--- src/rtl/regwrite_scheduler_if.sv ---
// Issue/completion handshake and write-back control bundle for regwrite_scheduler.
// The master side is the control FSM plus execute path; the slave side is the scheduler.
interface regwrite_scheduler_if;
  logic       start;
  logic [5:0] opcode;
  logic [5:0] funct;
  logic       exec_done;
  logic       ovf;
  logic [2:0] reg_dst_sel;
  logic       reg_write;
  logic       busy;
  logic       done;
  logic       exc_ovf;
  logic       exc_illegal;
  logic       exc_timeout;

  modport master (
    output start, opcode, funct, exec_done, ovf,
    input  reg_dst_sel, reg_write, busy, done, exc_ovf, exc_illegal, exc_timeout
  );

  modport slave (
    input  start, opcode, funct, exec_done, ovf,
    output reg_dst_sel, reg_write, busy, done, exc_ovf, exc_illegal, exc_timeout
  );
endinterface

--- src/rtl/regwrite_scheduler.sv ---
// Write-back sequencer: decodes an issued instruction, waits for execute completion,
// then drives RegDst and a single reg_write pulse or reports why the write was dropped.
module regwrite_scheduler #(
  parameter int MAX_WAIT = 64
) (
  input logic             clk,
  input logic             reset,
  regwrite_scheduler_if.slave bus
);

  typedef enum logic [1:0] {IDLE, WAIT_EXEC, WRITE, FINISH} state_t;

  state_t     state, stateNext;
  logic [7:0] waitCnt, waitCntNext;
  logic [2:0] sel, selNext;
  logic       chkOvf, chkOvfNext;

  logic       decWrite, decChk, decIllegal;
  logic [2:0] decSel;

  logic [2:0] dstSelNext;
  logic       busyNext, doneNext, regWriteNext;
  logic       excOvfNext, excIllegalNext, excTimeoutNext;

  // Instruction class decode, only consumed in IDLE when start is accepted
  always_comb begin
    decWrite   = 1'b0;
    decChk     = 1'b0;
    decIllegal = 1'b0;
    decSel     = 3'b000;
    case (bus.opcode)
      6'h00: begin
        case (bus.funct)
          6'h08, 6'h18, 6'h1A, 6'h0D, 6'h13: decWrite = 1'b0;
          default: begin
            decWrite = 1'b1;
            decSel   = 3'b001;
            decChk   = (bus.funct == 6'h20) || (bus.funct == 6'h22);
          end
        endcase
      end
      6'h08: begin
        decWrite = 1'b1;
        decChk   = 1'b1;
      end
      6'h09, 6'h0A, 6'h0F, 6'h20, 6'h23: decWrite = 1'b1;
      6'h03: begin
        decWrite = 1'b1;
        decSel   = 3'b010;
      end
      6'h02, 6'h04, 6'h05, 6'h06, 6'h07, 6'h28, 6'h2B: decWrite = 1'b0;
      default: decIllegal = 1'b1;
    endcase
  end

  // Next-state logic; outputs are derived from the next state so they can be registered
  always_comb begin
    stateNext      = state;
    waitCntNext    = waitCnt;
    selNext        = sel;
    chkOvfNext     = chkOvf;
    excOvfNext     = 1'b0;
    excIllegalNext = 1'b0;
    excTimeoutNext = 1'b0;
    case (state)
      IDLE: begin
        selNext    = 3'b000;
        chkOvfNext = 1'b0;
        if (bus.start) begin
          selNext     = decSel;
          chkOvfNext  = decChk;
          waitCntNext = 8'd0;
          if (decIllegal) begin
            stateNext      = FINISH;
            excIllegalNext = 1'b1;
          end else if (decWrite) begin
            stateNext = WAIT_EXEC;
          end else begin
            stateNext = FINISH;
          end
        end
      end
      WAIT_EXEC: begin
        if (bus.exec_done) begin
          if (chkOvf && bus.ovf) begin
            stateNext  = FINISH;
            excOvfNext = 1'b1;
          end else begin
            stateNext = WRITE;
          end
        end else if (waitCnt == 8'(MAX_WAIT - 1)) begin
          stateNext      = FINISH;
          excTimeoutNext = 1'b1;
        end else begin
          waitCntNext = waitCnt + 8'd1;
        end
      end
      WRITE: stateNext = FINISH;
      FINISH: begin
        stateNext  = IDLE;
        selNext    = 3'b000;
        chkOvfNext = 1'b0;
      end
      default: stateNext = IDLE;
    endcase

    busyNext     = (stateNext != IDLE);
    regWriteNext = (stateNext == WRITE);
    doneNext     = (stateNext == FINISH);
    dstSelNext   = (stateNext == IDLE) ? 3'b000 : selNext;
  end

  // State and registered Moore outputs; reset aborts any instruction in flight
  always_ff @(posedge clk or posedge reset) begin
    if (reset) begin
      state           <= IDLE;
      waitCnt         <= 8'd0;
      sel             <= 3'b000;
      chkOvf          <= 1'b0;
      bus.reg_dst_sel <= 3'b000;
      bus.reg_write   <= 1'b0;
      bus.busy        <= 1'b0;
      bus.done        <= 1'b0;
      bus.exc_ovf     <= 1'b0;
      bus.exc_illegal <= 1'b0;
      bus.exc_timeout <= 1'b0;
    end else begin
      state           <= stateNext;
      waitCnt         <= waitCntNext;
      sel             <= selNext;
      chkOvf          <= chkOvfNext;
      bus.reg_dst_sel <= dstSelNext;
      bus.reg_write   <= regWriteNext;
      bus.busy        <= busyNext;
      bus.done        <= doneNext;
      bus.exc_ovf     <= excOvfNext;
      bus.exc_illegal <= excIllegalNext;
      bus.exc_timeout <= excTimeoutNext;
    end
  end

endmodule

--- src/flat_wrapper.sv ---
// flat-port wrapper written by rule: the top's interface ports become plain ports
module regwrite_scheduler_flat 
#(
  parameter int MAX_WAIT = 64
)
  (clk, reset, bus_start, bus_opcode, bus_funct, bus_exec_done, bus_ovf, bus_reg_dst_sel, bus_reg_write, bus_busy, bus_done, bus_exc_ovf, bus_exc_illegal, bus_exc_timeout);
  regwrite_scheduler_if bus_i ();
  input logic clk;
  input logic reset;
  input wire logic [$bits(bus_i.start)-1:0] bus_start;
  input wire logic [$bits(bus_i.opcode)-1:0] bus_opcode;
  input wire logic [$bits(bus_i.funct)-1:0] bus_funct;
  input wire logic [$bits(bus_i.exec_done)-1:0] bus_exec_done;
  input wire logic [$bits(bus_i.ovf)-1:0] bus_ovf;
  output wire logic [$bits(bus_i.reg_dst_sel)-1:0] bus_reg_dst_sel;
  output wire logic [$bits(bus_i.reg_write)-1:0] bus_reg_write;
  output wire logic [$bits(bus_i.busy)-1:0] bus_busy;
  output wire logic [$bits(bus_i.done)-1:0] bus_done;
  output wire logic [$bits(bus_i.exc_ovf)-1:0] bus_exc_ovf;
  output wire logic [$bits(bus_i.exc_illegal)-1:0] bus_exc_illegal;
  output wire logic [$bits(bus_i.exc_timeout)-1:0] bus_exc_timeout;
  assign bus_i.start = bus_start;
  assign bus_i.opcode = bus_opcode;
  assign bus_i.funct = bus_funct;
  assign bus_i.exec_done = bus_exec_done;
  assign bus_i.ovf = bus_ovf;
  assign bus_reg_dst_sel = bus_i.reg_dst_sel;
  assign bus_reg_write = bus_i.reg_write;
  assign bus_busy = bus_i.busy;
  assign bus_done = bus_i.done;
  assign bus_exc_ovf = bus_i.exc_ovf;
  assign bus_exc_illegal = bus_i.exc_illegal;
  assign bus_exc_timeout = bus_i.exc_timeout;
  regwrite_scheduler #(.MAX_WAIT(MAX_WAIT)) u_core (.clk(clk), .reset(reset), .bus(bus_i));
endmodule
--- config.mk ---
export PLATFORM = ihp-sg13g2
export DESIGN_NAME = regwrite_scheduler_flat
export DESIGN_NICKNAME = d
export VERILOG_FILES = /design/src/rtl/regwrite_scheduler_if.sv /design/src/rtl/regwrite_scheduler.sv /design/src/flat_wrapper.sv
export SDC_FILE = /design/constraint.sdc
export NUM_CORES = 1
export LEC_CHECK = 0
export ABC_AREA = 1
export BUFFER_PORTS_ARGS = -buffer_cell sg13g2_buf_2
export CAP_MARGIN = 20
export CORE_MARGIN = 17
export CORE_UTILIZATION = 50
export CTS_CLUSTER_SIZE = 7
export DETAILED_ROUTE_END_ITERATION = 6
export GPL_TIMING_DRIVEN = 0
export PLACE_DENSITY = 0.78
export SLEW_MARGIN = 10
export SYNTH_ARGS = -nofsm -noshare
export SYNTH_HDL_FRONTEND = slang
export SYNTH_SLANG_ARGS = --single-unit
--- constraint.sdc ---
create_clock -name clk -period 1.56 [get_ports clk]
set_clock_uncertainty 0.2 [all_clocks]
set_input_delay 0.156 -clock clk [delete_from_list [all_inputs] [get_ports clk]]
set_output_delay 0.156 -clock clk [all_outputs]
set_load 0.005 [all_outputs]
== Word level (Yosys, flattened, before mapping) ==
Cells that the tools add are included.

* Mux-type cells: 31
* Eq/ne operators: 30
* Add/subtract/negate cells: 1
* Reduce and logical (&&, ||, !) cells: 12

{| class="wikitable"
|+ Operators with widths
! cell !! count
|-
| $eq 6x4->1 const B || 6
|-
| $eq 6x6->1 const B || 6
|-
| $eq 6x3->1 const B || 4
|-
| $mux 8 || 3
|-
| $eq 6x5->1 const B || 3
|-
| $pmux 8 s2 || 1
|-
| $reduce_or 15->1 || 1
|-
| $mux 1 || 14
|-
| $eq 6x2->1 const B || 2
|-
| $pmux 3 s2 || 2
|-
| $mux 2 || 5
|-
| $add 8x1->8 const B || 1
|-
| $eq 2x2->1 const B || 4
|-
| $eq 8x6->1 const B || 1
|-
| $pmux 2 s4 || 1
|-
| $reduce_or 7->1 || 1
|-
| $logic_not 6->1 || 1
|-
| $mux 3 || 2
|-
| $ne 2x2->1 const B || 3
|-
| $pmux 1 s2 || 3
|-
| $reduce_bool 2->1 || 3
|-
| $reduce_or 5->1 || 1
|-
| $logic_not 2->1 || 2
|-
| $reduce_and 4->1 || 1
|-
| other kinds (3) || 3
|}

* Output and inout port bits: 9
* Bits in registers: 23
* Logic and storage cells: 85

== Logic depth before layout (Yosys ltp) ==
Gate-level depths: netlist of run 1.

* Depth in word-level cells: 10
* Gate-level depth with buffers: 10

== Worst setup path after synthesis of run 1 ==
No wires, ideal clock.

* Path kind: flip-flop to flip-flop
* From: register u_core.waitCnt[0]
* To: register u_core.waitCnt[7]
* Stages on the path, launching flop included: 9
* Library setup time: 117 ps
* Arrival: 871 ps
* Buffers on the path: 0
* Required time: 1243 ps
* Slack: 373 ps
* Cells stage by stage: dfrbpq_1 nand2_2 nor3_2 nand4_1 nand2_2 nand2_2 nand2_2 nand2_2 nand2b_2

* Word-level cells in the longest chain between the ends: 4
* Elaborated cells on any way between the ends: 7
* Those cells by class: 1 x add/sub; 2 x eq/ne; 3 x mux; 1 x reduce/logical

{| class="wikitable"
|+ Ends and longest elaborated chain
! item !! RTL line !! text
|-
| start, declared || regwrite_scheduler.sv:14 || <nowiki>logic [7:0] waitCnt, waitCntNext;</nowiki>
|-
| start signal, assigned || regwrite_scheduler.sv:129 || <nowiki>waitCnt <= waitCntNext;</nowiki>
|-
| $add 8x1->8 || regwrite_scheduler.sv:95 || <nowiki>waitCntNext = waitCnt + 8'd1;</nowiki>
|-
| $mux 8 || regwrite_scheduler.sv:91 || <nowiki>end else if (waitCnt == 8'(MAX_WAIT - 1)) begin</nowiki>
|-
| $mux 8 || regwrite_scheduler.sv:84 || <nowiki>if (bus.exec_done) begin</nowiki>
|-
| $pmux 8 s2 || regwrite_scheduler.sv:65 || <nowiki>case (state)</nowiki>
|}

Parallel ways exist; a longest one is shown, timed or not. The select of a mux whose other input is x is not followed.
A chain may end at the register's enable or synchronous reset.

== Worst setup path after layout of run 1 ==
Ends and elaborated chain as after synthesis.

==> run metrics, run 1 <==
final wirelength=3580 um; all-layer global routing usage=5.80%; number of vias in the routed layout=1037; max-slew violations=0; Fin Setup TNS=0 ns; pwr dens=570 nW/um^2; P_sw=0.348 mW; Power Internal=1.01 mW; Initial Utilization=53.5%; fin nets=206; grt peak-use layer=Metal2; Seq pwr share=62.8%; H-tree depth=2; CP startpoint kind=flip-flop; Core Footprint=3830 sq um; worst slack, placed=0.149 ns; fin crit period=1.44 ns; drt first pass iters=4; dpl hpwl=2870 um; CTS sink count=20; DP Area=2310 sq um; worst hold path type=in -> reg; Metal2 Usage GRT=15.6%; worst-margin pin slew=0.239 ns; Max-cap violations=0; crit path from=u_core.waitCnt[0]$_DFFE_PP0P_; cts bufs inserted=5; FP Rows=16; postcts setup bufs=0; initial antenna violation count=0; pin count of the biggest net entering global routing=9; Yosys warnings=1; status=complete, no violations; clk buf depth=2; setup ws final=0.122 ns; CTS tree=built; cell count after synthesis=151; cell area after layout=2390 sq um; area grow syn2layout=16.5%; Comb power frac=25.0%; Fin. Hold Viols=0; RSZ-0062 raised after global routing=false; Util after Layout=62.3%; DR vias/cell=5.55; 1st-iter DRT viols=49; layout cell share with drive strength beyond 1=21.4%; WL Metal2=1940 um; Max transition margin=90.5%; DR WL Metal3=1550 um; post-layout power=1.36 mW; Final setup viols=0; Crit Path Category=reg -> reg; most common cell after layout, fill and taps aside=buf_2; Worst VDD drop=3.64 mV; Avg Inst Size Synth=13.6 sq um; syn_nets=168; Routed Metal4 length=94 um; Final period util=92.2%; PortBufs=25; Seq/Total Area, Yosys=47.8%; Crit. End Element=flip-flop; Worst-Skew Late Latency=0.19 ns; die width=98.0 um; Yosys reg bits=20; mapped cell area=2050 sq um; tap cells=0; post-route ant nets=0; die area=9610 sq um; first-pass GRT wire length=6130 um; Crit path arrival time=1.31 ns; Clock transition at path regs=0.06 ns; Filler Cell Count=203; worst-path maximum fanout=8; grt Metal4 use=0%; synth unique cells=20; GPL Wtd Cong=0.494; reg2reg start=u_core.waitCnt[0]$_DFFE_PP0P_; Required @ worst endpoint=1.43 ns; Min-Delay Startpoint=bus_opcode[3]; Overflow after GRT=0; Vert. Die Dim=98.0 um; routed len/inst=19.2 um; CTS Root Cell=buf_2; clock share of power=12.1%; I/O pin count=26; diode count=0; Switching Share=25.6%; most frequent cells in the layout=30 x buf_2, 26 x nand2_1, 22 x inv_1; FMAX=0.695 GHz; Residual DRC=0; grt Metal3 use=8.51%; vias in the first global route=1087; max-fanout violation count=0; Leak Pwr=102 nW
==> metrics by stage <==
stage	hold WS, ns	std cells
CTS	0.0242	187
global placement	0.0647	176
global route	0.0473	187
floorplan	0.0505	151
finish	0.0483	187
detailed placement	0.0716	180
==> critical path: stages (launching register included) <==
cell,delay [ns]
dfrbpq_1,0.23
nand2_2,0.10
nor3_2,0.10
nand4_1,0.23
nand2_2,0.15
nand2_2,0.16
nand2_2,0.06
nand2_2,0.05
nand2b_2,0.03
==> sequential cells by signal (all words and copies together) (netlist names) <==
register	flops
u_core.waitCnt	8
u_core.bus.done	1
u_core.bus.reg_dst_sel	3
u_core.bus.exc_timeout	1
u_core.bus.reg_write	1
u_core.state	2
u_core.chkOvf	1
u_core.bus.busy	1
u_core.bus.exc_illegal	1
u_core.bus.exc_ovf	1
==> cell families (layout without fill, tap and decap cells) <==
kind of cell | Yosys count | count (layout) | share of synthesized area, %
XOR/XNOR | 1 | 1 | 0.708
AND/OR/NAND/NOR | 89 | 89 | 37.3
buffers and inverters | 23 | 59 | 6.19
AO/OA/AOI/OAI | 18 | 18 | 7.96
flip-flops | 20 | 20 | 47.8
==> power groups by stage <==
stage	Combinational (mW)	Sequential [mW]	Clock, mW
2_1_floorplan	0.227	0.861	0
3_3_place_gp	0.319	0.863	0
3_5_place_dp	0.336	0.867	0
4_1_cts	0.339	0.855	0.169
5_1_grt	0.395	0.860	0.194
6_report	0.341	0.855	0.165
==> metal layers <==
layer / up-vias / part of all wire [%]
Metal1: 572 / -
Metal2: 445 / 54
Metal3: 20 / 43
Metal4: 0 / 2.6
Metal5: - / 0
==> synth_stat cells (all sizes together) <==
cell type  number  area, sq um
nand2          32          254
inv            23          127
nor2           22          160
dfrbpq         20          980
nand3          14          127
a21oi          12          109
o21ai           6         54.4
nor2b           5         45.4
nor3            5         52.6
nand3b          4         50.8
nand2b          3         32.7
and2            1         9.07
and3            1         12.7
nand4           1         10.9
nor4            1         10.9
xor2            1         14.5
==> final cells by class <==
class                           instances  area [sq um]  share of cell area, %
Clock buffer                            5          45.4                   1.90
Multi-Input combinational cell        108           947                   39.7
Sequential cell                        20           980                   41.0
Timing Repair Buffer                   31           288                   12.1
Inverter                               23           127                   5.32
==> path summary, 6_finish.rpt <==
check / end / slack, ns / cells past startpoint
hold / removal: u_core.bus.exc_illegal$_DFF_PP0_ / 0.05 / 3
setup / recovery: u_core.waitCnt[7]$_DFFE_PP0P_ / 0.12 / 8
max in group asynchronous: u_core.bus.exc_timeout$_DFF_PP0_ / 0.71 / 4
hold reg to reg: u_core.bus.reg_dst_sel[2]$_DFF_PP0_ / 0.08 / 1
min in group asynchronous: u_core.waitCnt[7]$_DFFE_PP0P_ / 0.15 / 3
setup reg to reg: u_core.waitCnt[7]$_DFFE_PP0P_ / 0.12 / 8
==> what timing repair did <==
action	CTS	global route
gates resized for setup	0	1
endpoints found under the setup margin	0	1
hold endpoints to repair	1	1
hold buffers	2	1
(Power assumes the default switching activity.)
==> inputs of run 2 (changes only) <==
==> constraint.sdc (replaced) <==
create_clock -name clk -period 1.8 [get_ports clk]
set_clock_uncertainty 0.2 [all_clocks]
set_input_delay 0.18 -clock clk [delete_from_list [all_inputs] [get_ports clk]]
set_output_delay 0.18 -clock clk [all_outputs]
set_load 0.005 [all_outputs]
==> run 2 against run 1 <==
Global-route usage unchanged. Non-clock buffer count unchanged. Die area unchanged. Design area down 0.15%. Critical endpoint is now u_core.bus.done$_DFF_PP0_. Largest power group unchanged.
==> run metrics, run 2 (synthesis results as in run 1) <==
status=complete, no violations; hold buffers post-CTS=2 (unchanged); FP Rows=16 (unchanged); CP startpoint kind=primary input; most common cell after layout, fill and taps aside=buf_2; Required @ worst endpoint=1.66 ns (+0.23 ns); Residual DRC=0 (unchanged); H-tree depth=2 (unchanged); FMAX=0.640 GHz; worst-margin pin slew=0.237 ns (-0.00190 ns); grt Metal4 use=0% (unchanged); DR WL Metal3=1540 um (-0.32%); pin count of the biggest net entering global routing=9 (unchanged); dpl cells=180 (unchanged); initial antenna violation count=0 (unchanged); Final setup viols=0 (unchanged); die area=9610 sq um (unchanged); pwr dens=492 nW/um^2 (-14%); fin crit period=1.56 ns; diode count=0 (unchanged); Clock transition at path regs=0.05 ns (about the same); Crit. End Element=flip-flop; max-slew violations=0 (unchanged); dpl hpwl=2870 um (unchanged); fin nets=206 (unchanged); final wirelength=3540 um (-1.1%); cts bufs inserted=5 (unchanged); post-route ant nets=0 (unchanged); grt Metal3 use=8.51% (unchanged); Max transition margin=90.5% (about the same); Routed Metal4 length=112 um (+19%); number of vias in the routed layout=1050 (+1.3%); CTS tree=built; Overflow after GRT=0 (unchanged); Metal2 Usage GRT=15.6% (unchanged); Initial Utilization=53.5% (unchanged); Crit path arrival time=1.42 ns (+0.11 ns); Final period util=86.8%; Leak Pwr=102 nW (+0.30%); area grow syn2layout=16.3%; clk buf depth=2 (unchanged); Fin Setup TNS=0 ns (unchanged); max FFs per register=8 (unchanged); die width=98.0 um (unchanged); WL Metal2=1860 um (-4.3%); routed len/inst=19.0 um (-1.1%); worst-path maximum fanout=3 (-5); Filler Cell Count=202 (-0.49%); layout cell share with drive strength beyond 1=20.9% (-0.53 points); grt peak-use layer=Metal2; most flop-heavy register=u_core.waitCnt; Fin. Hold Viols=0 (unchanged); CTS sink count=20 (unchanged); DR vias/cell=5.61 (+1.3%); final std cells w/o fill=187 (unchanged); Vert. Die Dim=98.0 um (unchanged); Crit Path Category=in -> reg; Resized Gates After CTS=0 (unchanged); most frequent cells in the layout=30 x buf_2, 26 x nand2_1, 22 x inv_1, 22 x nor2_1, 20 x dfrbpq_1; RSZ-0062 raised after global routing=false; Worst-Skew Late Latency=0.18 ns (about the same); postcts setup bufs=0 (unchanged); Worst VDD drop=3.16 mV (-13%); tap cells=0 (unchanged); all-layer global routing usage=5.80% (unchanged); vias in the first global route=1087 (unchanged); Regs by FF count=u_core.waitCnt (8), u_core.bus.reg_dst_sel (3), u_core.state (2); worst hold path type=in -> reg; CTS Root Cell=buf_2; PortBufs=25 (unchanged); GPL Wtd Cong=0.494 (unchanged); drt first pass iters=4 (unchanged); Core Footprint=3830 sq um (unchanged); max-fanout violation count=0 (unchanged); 1st-iter DRT viols=54 (+10%); I/O pin count=26 (unchanged); Max-cap violations=0 (unchanged); first-pass GRT wire length=6130 um (unchanged)
-- run 2: cell count changes in the layout (fill, tap and decap cells not counted) --
cell and delta:
nor2_2 -1, nor2_1 +1
-- run 2: through the flow --
stage	power (mW)	utilization (%)	instance area (sq um)	setup slack (ns)	hold slack, ns
3_5_place_dp	1.04	60.2	2310	0.389	0.0716
3_3_place_gp	1.02	59.4	2280	0.443	0.0647
4_1_cts	1.18	62.2	2380	0.262	0.0482
2_1_floorplan	0.943	-	2050	0.613	0.0649
6_report	1.17	62.2	2380	0.237	0.0606
5_1_grt	1.25	62.2	2380	0.179	0.0412
-- run 2: cell type report --
class / instances / area (sq um) / area share (%)
sequential: 20 / 980 / 41.1
multi-input combinational: 108 / 943 / 39.6
timing repair buffer: 31 / 288 / 12.1
inverter: 23 / 127 / 5.33
clock buffer: 5 / 45.4 / 1.90
-- run 2: layer usage --
layer / part of all wire [%] / up-vias
Metal4: 3.2 / 3
Metal1: - / 571
Metal5: 0.85 / -
Metal3: 43 / 26
Metal2: 52 / 450
-- run 2: worst paths after layout --
| check | slack (ns) | startpoint | end | cells past startpoint |
|---|---|---|---|---|
| max reg2reg | 0.38 | u_core.waitCnt[0]$_DFFE_PP0P_ | u_core.waitCnt[1]$_DFFE_PP0P_ | 7 |
| max in group asynchronous | 0.92 | reset | u_core.bus.exc_timeout$_DFF_PP0_ | 4 |
| min | 0.06 | bus_exec_done | u_core.bus.exc_timeout$_DFF_PP0_ | 4 |
| max | 0.24 | bus_ovf | u_core.bus.done$_DFF_PP0_ | 9 |
| min in group asynchronous | 0.18 | reset | u_core.state[0]$_DFF_PP0_ | 3 |
| min reg2reg | 0.08 | u_core.bus.reg_dst_sel[2]$_DFF_PP0_ | u_core.bus.reg_dst_sel[2]$_DFF_PP0_ | 1 |
-- run 2: worst max-delay path, cell delays in order --
cell,delay [ns]
dlygate4sd3_1,0.35
buf_2,0.07
nand3_1,0.07
dlygate4sd3_1,0.40
nor2_1,0.07
nor3_1,0.05
and2_1,0.10
inv_1,0.04
nor2b_1,0.10
-- run 2: power breakdown --
part	switching, mW	internal (mW)	total (mW)
sequential	0.0290	0.712	0.741
combinational	0.183	0.109	0.292
clock	0.0850	0.0552	0.140
total	0.297	0.876	1.17
==> inputs of run 3 (changes only) <==
==> constraint.sdc (replaced) <==
create_clock -name clk -period 1.8 [get_ports clk]
set_clock_uncertainty 0.2 [all_clocks]
set_input_delay 0.09 -clock clk [delete_from_list [all_inputs] [get_ports clk]]
set_output_delay 0.09 -clock clk [all_outputs]
set_load 0.005 [all_outputs]
==> run 3 against run 2 <==
Wire length rose by 4.1%. Utilization rose by 2.7 points. Sequential cell count did not move. Total power rose by 1.1%. Critical endpoint is now u_core.bus.busy$_DFF_PP0_. Largest cell class unchanged.
==> run metrics, run 3 (synthesis results as in run 1) <==
most common cell after layout, fill and taps aside=buf_2; DR WL Metal3=1570 um (+1.6%); Routed Metal4 length=137 um (+22%); vias in the first global route=1104 (+1.6%); fin nets=213 (+3.4%); reg2reg start=u_core.waitCnt[0]$_DFFE_PP0P_; DR vias/cell=5.58 (-0.58%); Stages on worst setup path=10 (+1); Crit Path Category=in -> reg; Fin. Hold Viols=0 (unchanged); max-fanout violation count=0 (unchanged); DP Area=2310 sq um (unchanged); pwr dens=477 nW/um^2 (-3.1%); Metal2 Usage GRT=16.5% (+0.93 points); Final setup viols=0 (unchanged); Filler Cell Count=192 (-5.0%); routed len/inst=19.0 um (+0.36%); r2r setup slk=0.37 ns (about the same); FMAX=0.597 GHz (-6.7%); crit-path cells=dlygate4sd3_1 -> buf_2 -> nor2_1 -> dlygate4sd3_1 -> nand3b_1 -> nand3_1 -> nor2_1 -> nand2_1 -> nor2b_1 -> nand2_1; Leak Pwr=98.2 nW (-3.7%); worst hold path type=in -> reg; all-layer global routing usage=6.02% (+0.22 points); Initial Utilization=53.5% (unchanged); grt peak-use layer=Metal2; Residual DRC=0 (unchanged); max FFs per register=8 (unchanged); I/O pin count=26 (unchanged); most flop-heavy register=u_core.waitCnt; max incr delay on CP=0.41 ns (about the same); R2R Path End=u_core.waitCnt[7]$_DFFE_PP0P_; die width=98.0 um (unchanged); PortBufs=25 (unchanged); Worst VDD drop=3.15 mV (-0.16%); Core Footprint=3830 sq um (unchanged); grt Metal3 use=8.59% (+0.077 points); CTS sink count=20 (unchanged); GPL Wtd Cong=0.494 (unchanged); WL Metal2=1990 um (+6.8%); Required @ worst endpoint=1.67 ns (about the same); Crit. End Element=flip-flop; area grow syn2layout=21.4%; Max transition margin=90.6% (about the same); CTS tree=built; Final period util=93.1% (+6.3 points); Overflow after GRT=0 (unchanged); layout cell share with drive strength beyond 1=20.1% (-0.75 points); FP Rows=16 (unchanged); Setup crit end=u_core.bus.busy$_DFF_PP0_; Max-cap violations=0 (unchanged); worst-margin pin slew=0.235 ns (-0.00191 ns); Resized Gates After CTS=0 (unchanged); fin crit period=1.68 ns (+0.113 ns); initial antenna violation count=0 (unchanged); dpl hpwl=2870 um (unchanged); Fin Setup TNS=0 ns (unchanged); status=complete, no violations; diode count=0 (unchanged); Worst-Skew Late Latency=0.19 ns (about the same); Reg2Reg Depth=8 (+1); crit path from=bus_opcode[3]; first-pass GRT wire length=6370 um (+3.9%); die area=9610 sq um (unchanged); H-tree depth=2 (unchanged); worst-path cell with the longest stage delay=dlygate4sd3_1; pin count of the biggest net entering global routing=9 (unchanged); 1st-iter DRT viols=58 (+7.4%); number of vias in the routed layout=1083 (+3.1%); most frequent cells in the layout=30 x buf_2, 26 x nand2_1, 22 x inv_1, 22 x nor2_1, 20 x dfrbpq_1; Vert. Die Dim=98.0 um (unchanged); Crit path arrival time=1.54 ns (+0.12 ns); tap cells=0 (unchanged); post-route ant nets=0 (unchanged); WP buf/inv=3 (-1); Regs by FF count=u_core.waitCnt (8), u_core.bus.reg_dst_sel (3), u_core.state (2); CP delay by family, top=buffers and inverters; clk buf depth=2 (unchanged); cts bufs inserted=5 (unchanged); grt Metal4 use=0% (unchanged); max-slew violations=0 (unchanged); Clock transition at path regs=0.06 ns (about the same); RSZ-0062 raised after global routing=false; drt first pass iters=4 (unchanged); cell area after layout=2490 sq um (+4.4%); CTS Root Cell=buf_2; final wirelength=3690 um (+4.1%); CP startpoint kind=primary input; worst-path maximum fanout=4 (+1)
[run 3: area by class of cell]
type	count	area, sq um	area share, %
inverters	23	127	5.10
multi-input cells	108	943	37.9
flip-flops and latches	20	980	39.4
repair buffers	38	394	15.8
clock buffers	5	45.4	1.82
[run 3: tightest hold or removal path, delay by kind of cell]
kind            cells  cell delay (ns)
compound gates      1             0.07
buf+inv             1             0.06
simple gates        2             0.14
[run 3: what timing repair did]
action | in CTS | in global routing
endpoints found under the setup margin | 0 | 1
endpoints found under the hold margin | 6 | 0
hold buffers | 9 | 0
setup buffers | 0 | 1
[run 3: worst min-delay path by stage]
| stage | start | to | depth (start not counted) |
|---|---|---|---|
| 2_1_floorplan | bus_exec_done | u_core.bus.exc_ovf$_DFF_PP0_ | 2 |
| 3_3_place_gp | bus_ovf | u_core.bus.exc_ovf$_DFF_PP0_ | 3 |
| 3_5_place_dp | bus_ovf | u_core.bus.exc_ovf$_DFF_PP0_ | 3 |
| 4_1_cts | bus_opcode[5] | u_core.bus.reg_dst_sel[1]$_DFF_PP0_ | 4 |
| 5_1_grt | bus_funct[0] | u_core.chkOvf$_DFFE_PP0P_ | 5 |
| 6_report | bus_opcode[5] | u_core.bus.reg_dst_sel[1]$_DFF_PP0_ | 4 |
[run 3: through the flow]
step | total power [mW] | instances | hold slack [ns] | setup WS [ns] | util (%)
finish | 1.19 | 194 | 0.00717 | 0.124 | 65.0
global route | 1.27 | 194 | 0.0289 | 0.00702 | 65.0
CTS | 1.20 | 194 | 0.00205 | 0.0951 | 65.2
detailed placement | 1.04 | 180 | 0.0591 | 0.389 | 60.2
global placement | 1.02 | 176 | 0.0593 | 0.443 | 59.4
floorplan | 0.943 | 151 | -0.0155 | 0.613 | -
[run 3: power breakdown]
part	switching (mW)	internal [mW]	total, mW
Clock	0.0876	0.0552	0.143
Sequential	0.0287	0.712	0.741
Combinational	0.186	0.118	0.303
[run 3: routing by layer]
| layer | vias up | part of all wire [%] |
|---|---|---|
| Metal1 | 587 | - |
| Metal2 | 467 | 54 |
| Metal3 | 29 | 42 |
| Metal4 | 0 | 3.7 |
| Metal5 | - | 0 |
